===== src/rtl/sdram_pkg.sv =====
// ---------------------------------------------------------------------------
// sdram_pkg
// Shared definitions for the SDRAM power-up initialisation sequencer:
//   - SDRAM command encodings {cs_n, ras_n, cas_n, we_n}
//   - A10 precharge-all address constant
//   - 3-bit sequencer state encoding (also what o_state carries when the
//     SDRAM_INIT_STATE_OUT_EN debug port is built in)
//   - max4() helper used to size the shared wait timer
// ---------------------------------------------------------------------------
package sdram_pkg;

    localparam logic [3:0] CMD_INHIBIT   = 4'b1111;
    localparam logic [3:0] CMD_NOP       = 4'b0111;
    localparam logic [3:0] CMD_PRECHARGE = 4'b0010;
    localparam logic [3:0] CMD_REFRESH   = 4'b0001;
    localparam logic [3:0] CMD_LMR       = 4'b0000;

    localparam logic [12:0] A10_PRECHARGE_ALL = 13'h0400;

    typedef enum logic [2:0] {
        ST_WAIT_PWR  = 3'd0,
        ST_PRECHARGE = 3'd1,
        ST_WAIT_RP   = 3'd2,
        ST_REFRESH   = 3'd3,
        ST_WAIT_RFC  = 3'd4,
        ST_LOAD_MODE = 3'd5,
        ST_WAIT_MRD  = 3'd6,
        ST_DONE      = 3'd7
    } state_t;

    function automatic int max4(input int a, input int b, input int c, input int d);
        int m;
        m = a;
        if (b > m) m = b;
        if (c > m) m = c;
        if (d > m) m = d;
        return m;
    endfunction

endpackage


===== src/rtl/sdram_init_timer.sv =====
// ---------------------------------------------------------------------------
// sdram_init_timer
// Loadable down-counter with a zero flag. Holds at zero until reloaded.
// Ports:
//   clk        - clock, rising edge
//   i_rst      - synchronous active-high reset, counter takes RST_VAL
//   i_load     - load i_load_val this cycle (has priority over counting)
//   i_load_val - value to load
//   o_zero     - counter is zero
// ---------------------------------------------------------------------------
module sdram_init_timer #(
    parameter int             W       = 4,
    parameter logic [W-1:0]   RST_VAL = '0
) (
    input  logic         clk,
    input  logic         i_rst,
    input  logic         i_load,
    input  logic [W-1:0] i_load_val,
    output logic         o_zero
);

    logic [W-1:0] r_cnt;

    always_ff @(posedge clk) begin
        if (i_rst)        r_cnt <= RST_VAL;
        else if (i_load)  r_cnt <= i_load_val;
        else if (!o_zero) r_cnt <= r_cnt - 1'b1;
    end

    assign o_zero = (r_cnt == '0);

endmodule


===== src/rtl/sdram_init_seq.sv =====
// ---------------------------------------------------------------------------
// sdram_init_seq
// SDRAM power-up initialisation sequencer: power-up wait, precharge-all,
// N_REFRESH auto-refreshes, load-mode-register, then o_init_done.
// Ports:
//   clk         - clock, rising edge
//   pwr_reset   - synchronous active-high reset
//   o_cke       - clock enable (registered)
//   o_cmd       - {cs_n, ras_n, cas_n, we_n} (registered)
//   o_addr      - address bus, A10 for precharge-all, MODE_REG for LMR
//   o_ba        - bank address, always 0
//   o_init_done - sticky until reset
//   o_state     - registered state, only when SDRAM_INIT_STATE_OUT_EN is
//                 defined (aligned with the command it produced on o_cmd)
// Outputs are a registered decode of the current state, so each command
// appears one cycle after the FSM enters the matching state. The wait timer
// therefore counts from T_x-2 on entry to WAIT_x (the command cycle itself
// is the first clock of the T_x spacing); WAIT_x is skipped when T_x == 1.
// ---------------------------------------------------------------------------
module sdram_init_seq
    import sdram_pkg::*;
#(
    parameter int          T_POWERUP = 10000,
    parameter int          T_RP      = 3,
    parameter int          T_RFC     = 7,
    parameter int          T_MRD     = 2,
    parameter int          N_REFRESH = 8,
    parameter logic [12:0] MODE_REG  = 13'h0030
) (
    input  logic        clk,
    input  logic        pwr_reset,
    output logic        o_cke,
    output logic [3:0]  o_cmd,
    output logic [12:0] o_addr,
    output logic [1:0]  o_ba,
    output logic        o_init_done
`ifdef SDRAM_INIT_STATE_OUT_EN
    ,
    output logic [2:0]  o_state
`endif
);

    localparam int CW_RAW = $clog2(max4(T_POWERUP, T_RP, T_RFC, T_MRD));
    localparam int CW     = (CW_RAW < 1) ? 1 : CW_RAW;
    localparam int RW     = $clog2(N_REFRESH + 1);

    localparam logic [CW-1:0] LD_PWR = CW'(T_POWERUP - 1);
    localparam logic [CW-1:0] LD_RP  = CW'((T_RP  > 1) ? T_RP  - 2 : 0);
    localparam logic [CW-1:0] LD_RFC = CW'((T_RFC > 1) ? T_RFC - 2 : 0);
    localparam logic [CW-1:0] LD_MRD = CW'((T_MRD > 1) ? T_MRD - 2 : 0);

    state_t        r_state;
    state_t        w_next;
    logic          w_load;
    logic [CW-1:0] w_load_val;
    logic          w_zero;
    logic [RW-1:0] r_ref_cnt;
    logic [3:0]    w_cmd;
    logic [12:0]   w_addr;
    logic          w_refs_done;
    logic          w_ref_last;

    sdram_init_timer #(
        .W       (CW),
        .RST_VAL (LD_PWR)
    ) u_timer (
        .clk        (clk),
        .i_rst      (pwr_reset),
        .i_load     (w_load),
        .i_load_val (w_load_val),
        .o_zero     (w_zero)
    );

    // w_refs_done: seen from WAIT_RFC (count already includes the last one).
    // w_ref_last: seen from REFRESH (the refresh being issued now is counted).
    assign w_refs_done = (int'(r_ref_cnt) >= N_REFRESH);
    assign w_ref_last  = (int'(r_ref_cnt) + 1 >= N_REFRESH);

    always_ff @(posedge clk) begin
        if (pwr_reset) begin
            r_state   <= ST_WAIT_PWR;
            r_ref_cnt <= '0;
        end else begin
            r_state <= w_next;
            if (r_state == ST_REFRESH) r_ref_cnt <= r_ref_cnt + 1'b1;
        end
    end

    always_comb begin
        w_next     = r_state;
        w_load     = 1'b0;
        w_load_val = '0;
        w_cmd      = CMD_NOP;
        w_addr     = '0;
        case (r_state)
            ST_WAIT_PWR: if (w_zero) w_next = ST_PRECHARGE;
            ST_PRECHARGE: begin
                w_cmd  = CMD_PRECHARGE;
                w_addr = A10_PRECHARGE_ALL;
                if (T_RP == 1) w_next = ST_REFRESH;
                else begin
                    w_next     = ST_WAIT_RP;
                    w_load     = 1'b1;
                    w_load_val = LD_RP;
                end
            end
            ST_WAIT_RP: if (w_zero) w_next = ST_REFRESH;
            ST_REFRESH: begin
                w_cmd = CMD_REFRESH;
                if (T_RFC == 1) w_next = w_ref_last ? ST_LOAD_MODE : ST_REFRESH;
                else begin
                    w_next     = ST_WAIT_RFC;
                    w_load     = 1'b1;
                    w_load_val = LD_RFC;
                end
            end
            ST_WAIT_RFC: if (w_zero) w_next = w_refs_done ? ST_LOAD_MODE : ST_REFRESH;
            ST_LOAD_MODE: begin
                w_cmd  = CMD_LMR;
                w_addr = MODE_REG;
                if (T_MRD == 1) w_next = ST_DONE;
                else begin
                    w_next     = ST_WAIT_MRD;
                    w_load     = 1'b1;
                    w_load_val = LD_MRD;
                end
            end
            ST_WAIT_MRD: if (w_zero) w_next = ST_DONE;
            ST_DONE:     w_next = ST_DONE;
            default:     w_next = ST_WAIT_PWR;
        endcase
    end

    // Output pad registers; reset wins so no partial command escapes.
    always_ff @(posedge clk) begin
        if (pwr_reset) begin
            o_cke       <= 1'b0;
            o_cmd       <= CMD_INHIBIT;
            o_addr      <= '0;
            o_ba        <= 2'b00;
            o_init_done <= 1'b0;
`ifdef SDRAM_INIT_STATE_OUT_EN
            o_state     <= ST_WAIT_PWR;
`endif
        end else begin
            o_cke       <= 1'b1;
            o_cmd       <= w_cmd;
            o_addr      <= w_addr;
            o_ba        <= 2'b00;
            o_init_done <= (r_state == ST_DONE);
`ifdef SDRAM_INIT_STATE_OUT_EN
            o_state     <= r_state;
`endif
        end
    end

endmodule


===== config.mk =====
export PLATFORM = ihp-sg13g2
export DESIGN_NAME = sdram_init_seq
export DESIGN_NICKNAME = d
export VERILOG_FILES = /design/src/rtl/sdram_pkg.sv /design/src/rtl/sdram_init_timer.sv /design/src/rtl/sdram_init_seq.sv
export SDC_FILE = /design/constraint.sdc
export NUM_CORES = 1
export LEC_CHECK = 0
export BUFFER_PORTS_ARGS = -buffer_cell sg13g2_buf_2
export CAP_MARGIN = 10
export CELL_PAD_IN_SITES_DETAIL_PLACEMENT = 1
export CELL_PAD_IN_SITES_GLOBAL_PLACEMENT = 2
export CORE_MARGIN = 35
export CORE_UTILIZATION = 30
export CTS_CLUSTER_SIZE = 8
export DETAILED_ROUTE_END_ITERATION = 6
export PLACE_DENSITY_LB_ADDON = 0.08
export SLEW_MARGIN = 20
export SYNTH_ARGS = -nofsm -noshare
export SYNTH_HDL_FRONTEND = slang
export SYNTH_SLANG_ARGS = --single-unit

===== constraint.sdc =====
create_clock -name clk -period 2.5 [get_ports clk]
set_input_delay 0.5 -clock clk [delete_from_list [all_inputs] [get_ports clk]]
set_output_delay 0.5 -clock clk [all_outputs]
set_load 0.01 [all_outputs]

==> results of run 1 <==
-- power breakdown --
part | internal [uW] | switching (uW)
Clock | 135 | 113
Sequential | 609 | 2.88
Combinational | 4.83 | 19.6
Total | 748 | 135
-- worst max-delay path, cell delays in order (launching register included) --
cell and delay [ps]:
dfrbpq_1 220, nor3_2 240, nand4_1 300, or4_1 220, a21oi_1 80
-- metrics by stage --
step                hold slack (ps)  setup slack (ps)  cell area (um^2)  util (%)  total power (uW)
floorplan                       281              1470              2990         -               637
global route                    338              1200              3130      36.5               921
CTS                             319              1280              3130      36.5               893
finish                          312              1300              3130      36.5               884
detailed placement              308              1240              2980      34.8               640
global placement                299              1220              2980      34.8               640
-- cell families (layout without fill, tap and decap cells) --
kind of cell | after synthesis | in the layout | share of synthesized area (%)
other cells | 2 | 41 | 0.537
xor+xnor | 5 | 5 | 2.68
mux | 5 | 5 | 3.36
buf+inv | 26 | 35 | 6.44
flops | 29 | 29 | 52.6
simple gates | 68 | 68 | 24.4
compound gates | 28 | 28 | 10.1
-- area by class of cell --
cell class	count	area, um^2	share of cell area (%)
flip-flops and latches	29	1420	45.4
tie cells	41	298	9.51
multi-input cells	106	1090	35.0
inverters	9	49.0	1.57
clock buffers	9	131	4.18
clock inverters	3	16.3	0.522
repair buffers	14	120	3.83
-- path summary, 6_finish.rpt --
check / slack [ps] / endpoint
max: 1300 / u_timer.r_cnt[12]
min: 310 / r_ref_cnt[1]
max reg2reg: 1300 / u_timer.r_cnt[12]
min reg2reg: 310 / r_ref_cnt[1]
-- registers in the layout, summed over array words and instances (netlist names) --
register       flops
o_addr             2
o_cke              1
u_timer.r_cnt     14
o_cmd              4
o_init_done        1
r_state            3
r_ref_cnt          4
-- cell usage in the layout, fill, tap and decap left out, drive strengths merged --
cell type and instances:
a21oi 15, nand2b 1, nor4 4, tiehi 29, buf 23, xnor2 3
dfrbpq 29, nand3b 2, tielo 12, and2 11, xor2 2, and4 1
a21o 5, nand4 3, inv 12, or3 5, nor2 16, nor3 7
o21ai 8, nand3 5, nand2 8, or4 3, mux2 5, nor2b 1
and3 1
-- per-layer routing --
metal | vias to the layer above | global-route usage, % | wire length (um)
Metal1 | 624 | - | -
Metal2 | 506 | 6.55 | 2670
Metal3 | 8 | 4.82 | 2520
Metal4 | 0 | 0 | 36
Metal5 | - | 0 | 0
==> out/metrics.csv, run 1 <==
stage,metric,value,unit
sta,worst-slew-pin-transition,264,ps
finish,layout_area_overhead,15.7,%
critical_path,cp-start-kind,flop,
global_routing,grt_usage,2.80,%
sta,drv_fanout,0,
finish,nets,212,
finish,stdcell_count,211,
sta,setup-tns-final,0,ps
critical_path,setup.worst_path.end_class,flop,
placement,dp_cells,199,
clocking,clk_latency,220,ps
synth,postSynth.topFlopCell,dfrbpq_1,
global_routing,number_of_antenna_violations_at_the_first_check_in_global_routing,0,
min_path,hold_path.startpoint,r_ref_cnt[1],
finish,antenna_cells,0,
min_path,worstHoldPathType,reg -> reg,
sta,final_max_slew_viol_count,0,
run_status,outcome,completed,
critical_path,timing.setup.critical_path_class,reg -> reg,
finish,fill_cells,626,
synth,list_of_most_frequent_post_synthesis_cells,"29 x dfrbpq_1, 16 x buf_1, 16 x nor2_1",
sta,fmax,835,MHz
synth,synthesis.yosys.warnings,1,
clocking,post_cts_resized,0,
route,wl_per_cell,24.7,um
synth,syn-mean-instance-area,16.6,um^2
route,number_of_vias_after_detailed_routing,1138,
clocking,cts_max_path_buffers,2,
min_path,timing.hold.worst_path_depth,2,
critical_path,critical_path_peak_fanout,8,
clocking,hold_buffers,0,
sta,timing_hold_violations_final,0,
sta,setup_violations,0,
clocking,cts_max_level,3,
critical_path,r2r-start,u_timer.r_cnt[0],
sta,final_min_period_over_clock_period,47.9,%
global_routing,grt_start_max_net_pins,9,
route,initialDrtViolationCount,75,
clocking,clk_pin_slew,40,ps
global_routing,grt_overflow_total,0,
die,io-pin-count,23,
die,initial_utilization,31.5,%
power_and_ir_drop,vdd_ir_drop_max,1.07,mV
synth,yosysUniqueCellTypes,27,
critical_path,timing.critical_path.from,u_timer.r_cnt[0],
synth,yosysMostFrequentCell,dfrbpq_1,
route,postRouteWirelength,5220,um
die,placeableCoreArea,8580,um^2
sta,finClkSkew,6.21,ps
sta,max_slew_margin,89.5,%
synth,synth_top_cell_by_area,dfrbpq_1,
route,drtAntennaViolNets,0,
clocking,cts_setup_buffers,0,
critical_path,timing.critical_path.arrival,1290,ps
die,number_of_cell_rows,24,
placement,globalplace.congestion,0.532,
global_routing,grt_pass1_vias,1240,
synth,synthesis.instances,163,
critical_path,depth_of_the_most_critical_reg_to_reg_path,4,
placement,buffer_ports.inserted,10,
clocking,ctsRootBufferMaster,buf_4,
route,number_of_vias_per_cell,5.39,
power_and_ir_drop,static-leakage-power,0.331,uW
global_routing,grt_pass1_wl,8040,um
placement,dp.final_hpwl,4160,um
die,die_x,165,um
synth,synth_top_area_share,52.6,%
synth,synth-seq-cells,29,
clocking,numClockSinks,29,
sta,rsz_0062_raised_after_global_routing,false,
route,drtPass1Iterations,4,
clocking,cts-buffers-inserted,9,
die,tapcell.inserted,0,
job,maxCapViolCount,0,
power_and_ir_drop,pwrdens,283,nW/um^2
clocking,clock_tree_from_tritoncts,done,
synth,synth_seq_area_share,52.6,%
route,drcViolationCount,0,
finish,fraction_of_final_layout_cells_with_drive_strength_greater_than_1,10.4,%
critical_path,cp.required,2590,ps
die,design.die.area,27200,um^2
synth,dominant_cells_by_area_after_synthesis,"dfrbpq_1 53%, a21oi_1 5.0%, buf_1 4.3%, nor2_1 4.3%, and2_1 3.7%",
synth,synth.cell_area,2700,um^2
sta,period_minus_slack,1200,ps
die,y_dimension_of_the_die,165,um
Power figures use the tool's default switching activity.
==> inputs of run 2 (changes only) <==
ABC_AREA = 1   (was unset)
clock period = 1.2 ns   (was 2.5 ns; I/O delays follow)
==> run 2 against run 1 <==
Effect of this change:
- the flow now finishes with violations (negative setup slack)
- non-clock buffer count up 23
- utilization up 3.9 points
- global-route usage down 0.099 points
- highest routed layer unchanged
- critical path depth up 6
- synthesized cell count down 2.5%
- clock skew down 1.4 ps
- sequential cell count unchanged
- power up 120%
- routed wire length down 6.1%
==> out/metrics.csv, run 2 <==
stage,metric,value,unit,change
clocking,numClockSinks,29,,unchanged
synth,yosysMostFrequentCell,dfrbpq_1,,
clocking,hold_buffers,0,,unchanged
run_status,failed_checks,negative setup slack,,
finish,stdcell_count,235,,+11%
placement,globalplace.congestion,0.493,,-7.4%
die,io-pin-count,23,,unchanged
sta,fmax,775,MHz,-7.2%
finish,fraction_of_final_layout_cells_with_drive_strength_greater_than_1,17.4,%,+7.0 points
sta,whs,187,ps,-126 ps
synth,synth_seq_area_share,56.9,%,+4.3 points
synth,list_of_most_frequent_post_synthesis_cells,"29 x dfrbpq_1, 25 x nand2_1, 19 x inv_1",,
sta,final_max_slew_viol_count,0,,unchanged
sta,max_slew_margin,93.5,%,+4.0 points
placement,dp_cells,213,,+7.0%
sta,rsz_0062_raised_after_global_routing,true,,
synth,yosysUniqueCellTypes,21,,-22%
global_routing,number_of_antenna_violations_at_the_first_check_in_global_routing,0,,unchanged
global_routing,grt_usage,2.70,%,-0.099 points
synth,postSynth.topFlopCell,dfrbpq_1,,
clocking,clk_latency,220,ps,about the same
critical_path,depth_of_the_most_critical_reg_to_reg_path,10,,+6
power_and_ir_drop,vdd_ir_drop_max,4.84,mV,+350%
die,initial_utilization,31.5,%,about the same
synth,synth_top_area_share,56.9,%,+4.3 points
global_routing,grt_pass1_vias,1200,,-3.2%
synth,synthesis.yosys.warnings,1,,unchanged
finish,layout.cells.most_common,tiehi,,
clocking,clock_tree_from_tritoncts,done,,
sta,timing_hold_violations_final,0,,unchanged
critical_path,critical_path_peak_fanout,6,,-2
global_routing,grt_pass1_wl,7670,um,-4.6%
clocking,cts_max_path_buffers,2,,unchanged
synth,synth_top_cell_by_area,dfrbpq_1,,
route,drtAntennaViolNets,0,,unchanged
finish,layout_area_overhead,28.2,%,
synth,syn-mean-instance-area,15.7,um^2,-5.3%
finish,largest_register_ff_count,14,,unchanged
critical_path,setup.worst_path.end_class,flop,,
sta,final_min_period_over_clock_period,108,%,+60 points
power_and_ir_drop,report.power.total,1910,uW,+120%
die,placeableCoreArea,7930,um^2,-7.6%
die,die_x,161,um,-2.2%
power_and_ir_drop,static-leakage-power,0.284,uW,-14%
synth,dominant_cells_by_area_after_synthesis,"dfrbpq_1 57%, nand2_1 7.3%, nor2_1 4.9%, buf_1 4.4%, inv_1 4.1%",,
run_status,outcome,finished with violations,,
route,number_of_vias_after_detailed_routing,1099,,-3.4%
synth,synthesis.instances,159,,-2.5%
global_routing,grt_overflow_total,0,,unchanged
route,initialDrtViolationCount,32,,-57%
die,number_of_cell_rows,23,,-4.2%
finish,largest-register,u_timer.r_cnt,,
sta,drv_fanout,0,,unchanged
critical_path,cp.required,1300,ps,-1290 ps
finish,antenna_cells,0,,unchanged
min_path,worstHoldPathType,in -> reg,,
clocking,ctsRootBufferMaster,buf_4,,
route,postRouteWirelength,4900,um,-6.1%
finish,nets,232,,+9.4%
job,maxCapViolCount,0,,unchanged
sta,finClkSkew,4.79,ps,-1.42 ps
synth,synth-seq-cells,29,,unchanged
die,design.die.area,26000,um^2,-4.4%
finish,layout.cells.most_common_list,"29 x tiehi, 27 x dfrbpq_1, 26 x buf_1, 23 x nand2_1, 20 x inv_1",,
placement,buffer_ports.inserted,10,,unchanged
critical_path,timing.critical_path.arrival,1390,ps,+100 ps
die,y_dimension_of_the_die,161,um,-2.2%
sta,period_minus_slack,1290,ps,+92.6 ps
placement,dp.final_hpwl,3830,um,-7.9%
route,number_of_vias_per_cell,4.68,,-13%
global_routing,grt_start_max_net_pins,9,,unchanged
route,drtPass1Iterations,4,,unchanged
min_path,timing.hold.worst_path_depth,1,,-1
critical_path,timing.setup.critical_path_class,reg -> reg,,
clocking,clk_pin_slew,40,ps,about the same
die,tapcell.inserted,0,,unchanged
clocking,cts-buffers-inserted,9,,unchanged
sta,timing.final.ws_setup,-90.6,ps,-1390 ps
clocking,cts_max_level,3,,unchanged
sta,setup_violations,15,,+15
critical_path,cp-start-kind,flop,,
finish,top_regs,"u_timer.r_cnt (14), o_cmd (4), r_ref_cnt (4)",,
sta,worst-slew-pin-transition,164,ps,-99.8 ps
power_and_ir_drop,pwrdens,596,nW/um^2,+110%
placement,place_ws,-73.2,ps,-1310 ps
route,wl_per_cell,20.9,um,-16%
synth,synth.cell_area,2500,um^2,-7.6%
route,drcViolationCount,0,,unchanged
==> run 2: cell count changes after synthesis, sizes merged, moves of 5 or more <==
cell / change
inv: +10
or3: -5
nand3: +5
a21oi: -6
and2: -10
nand2: +17
mux2: -5
==> run 2: cell type report <==
class | instances | area (um^2)
Multi-Input combinational cell | 93 | 884
Tie cell | 41 | 298
Fill cell | 589 | 4720
Timing Repair Buffer | 37 | 316
Clock inverter | 3 | 16.3
Inverter | 19 | 107
Clock buffer | 13 | 160
Sequential cell | 29 | 1420
==> run 2: per-stage QoR <==
stage	area [um^2]	util, %	TNS, ps
finish	3200	40.4	-798
global route	3200	40.4	-3620
CTS	3160	39.9	-317
detailed placement	2910	36.8	-443
global placement	2910	36.8	-16.4
floorplan	2780	-	-1820
==> run 2: final timing paths <==
kind                     from                end  slack [ps]
max          u_timer.r_cnt[0]  u_timer.r_cnt[11]         -90
min                 pwr_reset           o_cmd[3]         190
max reg2reg  u_timer.r_cnt[0]  u_timer.r_cnt[11]         -90
min reg2reg      r_ref_cnt[2]       r_ref_cnt[2]         300
==> run 2: timing repair <==
| item | in CTS | in global routing |
|---|---|---|
| gates cloned | 0 | 0 |
| setup buffers | 4 | 5 |
| pin swaps | 1 | 1 |
| resized for setup | 9 | 9 |
| setup endpoints to repair | 15 | 18 |
==> run 2: logic make-up (layout without fill, tap and decap cells) <==
family | Yosys count | count (layout) | synth area share (%)
and+or+nand+nor | 67 | 67 | 22.1
buffers and inverters | 35 | 72 | 9.08
DFF | 29 | 29 | 56.9
AOI/OAI and AO/OA | 20 | 20 | 7.92
xor gates and xnor gates | 6 | 6 | 3.49
other | 2 | 41 | 0.581
==> run 2: critical path, stage by stage (launching register included) <==
cell and delay, ps:
dfrbpq_2 190, nor2_2 70, nand3_1 110, nor3_2 110, nand3_1 150, nor3_2 110, nand3_1 130, buf_2 140
buf_1 90, nand2_2 30, a21oi_2 50
==> run 2: where the power goes <==
group          internal [uW]  switching (uW)
combinational           16.6            44.9
sequential              1270            3.27
clock                    319             256
total                   1610             304
==> run 2: layer usage <==
metal / share of wire [%] / global-route usage (%) / vias up / routed length [um]
Metal1: - / - / 620 / -
Metal2: 59 / 6.81 / 474 / 2890
Metal3: 41 / 4.25 / 5 / 2000
Metal4: 0.29 / 0 / 0 / 14
Metal5: 0 / 0 / - / 0
==> inputs of run 3 (changes only) <==
SETUP_SLACK_MARGIN = 0.02   (was unset)
SYNTH_HIERARCHICAL = 1   (was unset)
==> run 3 against run 2 <==
Effect of this change:
- area after synthesis rose by 7.6%
- worst setup slack got worse by 83 ps
- sequential cell count did not move
- design area rose by 7.4%
- synthesized cell count rose by 14%
- die area rose by 4.2%
- hold slack improved by 58 ps
- power barely moved
- highest routed layer unchanged
- the run still ends with negative setup slack unresolved
- critical path type unchanged
- register-to-register slack got worse by 80 ps
- largest power group unchanged
==> out/metrics.csv, run 3 <==
stage,metric,value,unit,change
finish,largest_register_ff_count,14,,unchanged
sta,finClkSkew,5.50,ps,+0.716 ps
route,initialDrtViolationCount,62,,+94%
run_status,failed_checks,negative setup slack,,
critical_path,crit_chain,nor2_2 > nand4_1 > nor3_2 > nand3_1 > nor3_2 > nand3_1 > nor2_2 > buf_1 > nand2_2 > nand2_2 > nor2_1,,
die,y_dimension_of_the_die,165,um,+2.1%
sta,worst-slew-pin-transition,185,ps,+20.4 ps
finish,fill_cells,660,,+12%
finish,fraction_of_final_layout_cells_with_drive_strength_greater_than_1,19.2,%,+1.7 points
power_and_ir_drop,comb_power_share,3.3,%,about the same
sta,whs,244,ps,+57.8 ps
synth,synth_seq_area_share,52.9,%,-4.0 points
power_and_ir_drop,switching_power,302,uW,-0.63%
run_status,outcome,finished with violations,,
critical_path,reg2reg_setup_slack,-170,ps,-80 ps
clocking,cts-buffers-inserted,9,,unchanged
global_routing,grt_pass1_wl,8140,um,+6.1%
route,number_of_vias_per_cell,4.47,,-4.5%
die,io-pin-count,23,,unchanged
critical_path,setup.worst_path.end_class,flop,,
route,drcViolationCount,0,,unchanged
finish,antenna_cells,0,,unchanged
route,wl_per_cell,19.9,um,-4.8%
die,design.die.area,27100,um^2,+4.2%
finish,layout_area_overhead,28.1,%,
clocking,clk_latency,220,ps,about the same
die,die_x,165,um,+2.1%
sta,final_max_slew_viol_count,0,,unchanged
critical_path,critical_path_peak_fanout,3,,-3
global_routing,grt_usage,2.81,%,+0.11 points
sta,setup_violations,16,,+1
power_and_ir_drop,static-leakage-power,0.305,uW,+7.2%
finish,nets,263,,+13%
critical_path,timing.critical_path.arrival,1480,ps,+90 ps
die,initial_utilization,31.3,%,-0.19 points
power_and_ir_drop,clock_power_share,29.9,%,-0.2 points
finish,layout.cells.most_common_list,"29 x tiehi, 27 x dfrbpq_1, 26 x buf_1, 24 x tielo, 23 x inv_1",,
critical_path,crit_path_top_delay_cell,dfrbpq_2,,
clocking,ctsRootBufferMaster,buf_4,,
sta,timing.final.ws_setup,-173,ps,-82.9 ps
synth,synth-seq-cells,29,,unchanged
synth,synth_top_cell_by_area,dfrbpq_1,,
finish,design_area,3440,um^2,+7.4%
power_and_ir_drop,internal_power,1610,uW,about the same
sta,timing_hold_violations_final,0,,unchanged
die,number_of_cell_rows,24,,+4.3%
placement,dpl-instance-area,3200,um^2,+9.7%
global_routing,number_of_antenna_violations_at_the_first_check_in_global_routing,0,,unchanged
placement,globalplace.congestion,0.527,,+6.9%
synth,yosysUniqueCellTypes,25,,+19%
sta,fmax,728,MHz,-6.0%
clocking,numClockSinks,29,,unchanged
power_and_ir_drop,vdd_ir_drop_max,4.21,mV,-13%
clocking,cts_max_level,3,,unchanged
synth,dominant_cells_by_area_after_synthesis,"dfrbpq_1 53%, nand2_1 6.5%, a21oi_1 5.1%, inv_1 4.5%, buf_1 4.3%",,
synth,syn-mean-instance-area,14.8,um^2,-5.5%
global_routing,grt_overflow_total,0,,unchanged
sta,max_slew_margin,92.6,%,-0.81 points
synth,synthesis.yosys.warnings,4,,+3
synth,yosysMostFrequentCell,dfrbpq_1,,
route,drtAntennaViolNets,0,,unchanged
clocking,clk_pin_slew,40,ps,about the same
sta,final_min_period_over_clock_period,114,%,+6.9 points
synth,synth_top_area_share,52.9,%,-4.0 points
global_routing,grt_pass1_vias,1340,,+12%
critical_path,cp.required,1310,ps,about the same
sta,rsz_0062_raised_after_global_routing,true,,
power_and_ir_drop,sequential_power_share,66.8,%,about the same
finish,top_regs,"u_timer/r_cnt (14), o_cmd (4), r_ref_cnt (4)",,
placement,dp.final_hpwl,4210,um,+9.9%
route,postRouteWirelength,5290,um,+7.8%
synth,synthesis.instances,181,,+14%
placement,dp_cells,247,,+16%
global_routing,grt_start_max_net_pins,9,,unchanged
route,drtPass1Iterations,4,,unchanged
finish,stdcell_count,266,,+13%
placement,buffer_ports.inserted,10,,unchanged
clocking,cts_max_path_buffers,2,,unchanged
synth,postSynth.topFlopCell,dfrbpq_1,,
synth,list_of_most_frequent_post_synthesis_cells,"29 x dfrbpq_1, 24 x nand2_1, 22 x inv_1",,
die,tapcell.inserted,0,,unchanged
sta,setup-tns-final,-1950,ps,-1150 ps
clocking,clock_tree_from_tritoncts,done,,
critical_path,timing.setup.critical_path_class,reg -> reg,,
synth,synth.cell_area,2690,um^2,+7.6%
route,number_of_vias_after_detailed_routing,1188,,+8.1%
critical_path,cp-start-kind,flop,,
sta,drv_fanout,0,,unchanged
power_and_ir_drop,pwrdens,555,nW/um^2,-7.0%
min_path,worstHoldPathType,in -> reg,,
die,placeableCoreArea,8580,um^2,+8.2%
job,maxCapViolCount,0,,unchanged
critical_path,max_stage_delay,190,ps,about the same
finish,largest-register,u_timer/r_cnt,,
sta,period_minus_slack,1370,ps,+82.9 ps
power_and_ir_drop,switching_share,15.8,%,-0.089 points
finish,layout.cells.most_common,tiehi,,
run 3: changes by cell type after synthesis, sizes merged, moves of 4 or more:
cell / delta
nor2b: +7
inv: +4
a21oi: +7
nand2: +5
nand3: -4
run 3: per-layer routing:
layer | wire length (um) | GRT usage (%) | vias to the layer above
Metal1 | - | - | 694
Metal2 | 2760 | 6.47 | 486
Metal3 | 2490 | 4.91 | 8
Metal4 | 38 | 0.0167 | 0
Metal5 | 0 | 0 | -
run 3: layout make-up:
class                   instances  area [um^2]  area share [%]
inverters                      23          131            3.80
clock inverters                 3         16.3           0.474
clock buffers                  13          160            4.64
flip-flops and latches         29         1420            41.4
tie cells                      53          385            11.2
repair buffers                 35          278            8.07
multi-input cells             110         1050            30.5
run 3: what timing repair did:
action,CTS,global route
hold buffers,0,0
endpoints found under the setup margin,17,17
resized for setup,7,4
setup buffers,4,1
pin swaps,4,6
gates cloned,0,0
run 3: critical path, delay by kind of cell, from the launching register on:
| family | cells | cell delay, ps |
|---|---|---|
| AND/OR/NAND/NOR | 10 | 970 |
| flip-flops | 1 | 190 |
| buffers and inverters | 1 | 90 |
run 3: logic make-up (layout without fill, tap and decap cells):
logic type             Yosys count  after routing  synth area share [%]
AND/OR/NAND/NOR                 78             78                  25.4
buffers and inverters           39             74                  9.05
flip-flops                      29             29                  52.9
AO/OA/AOI/OAI                   28             28                  9.72
XOR/XNOR                         4              4                  2.16
other                            3             53                 0.810
run 3: path summary, 6_finish.rpt:
check,start,end,cells past startpoint
min,pwr_reset,o_cke,2
max reg2reg,u_timer/r_cnt[1],u_timer/r_cnt[12],11
max,u_timer/r_cnt[1],u_timer/r_cnt[12],11
min reg2reg,r_ref_cnt[2],r_ref_cnt[2],2
run 3: stage by stage:
step | power [uW] | util (%) | setup WS (ps)
finish | 1910 | 40.1 | -173
global placement | 1350 | 37.2 | -121
floorplan | 1340 | - | -284
detailed placement | 1350 | 37.2 | -213
global route | 1990 | 40.1 | -324
CTS | 1930 | 40.0 | -212
run 3: power by group through the flow:
stage | Combinational, uW | Sequential, uW | Clock (uW)
2_1_floorplan | 45.3 | 1290 | 0
3_3_place_gp | 57.4 | 1290 | 0
3_5_place_dp | 57.8 | 1290 | 0
4_1_cts | 58.4 | 1270 | 599
5_1_grt | 74.6 | 1270 | 640
6_report | 63.5 | 1280 | 570
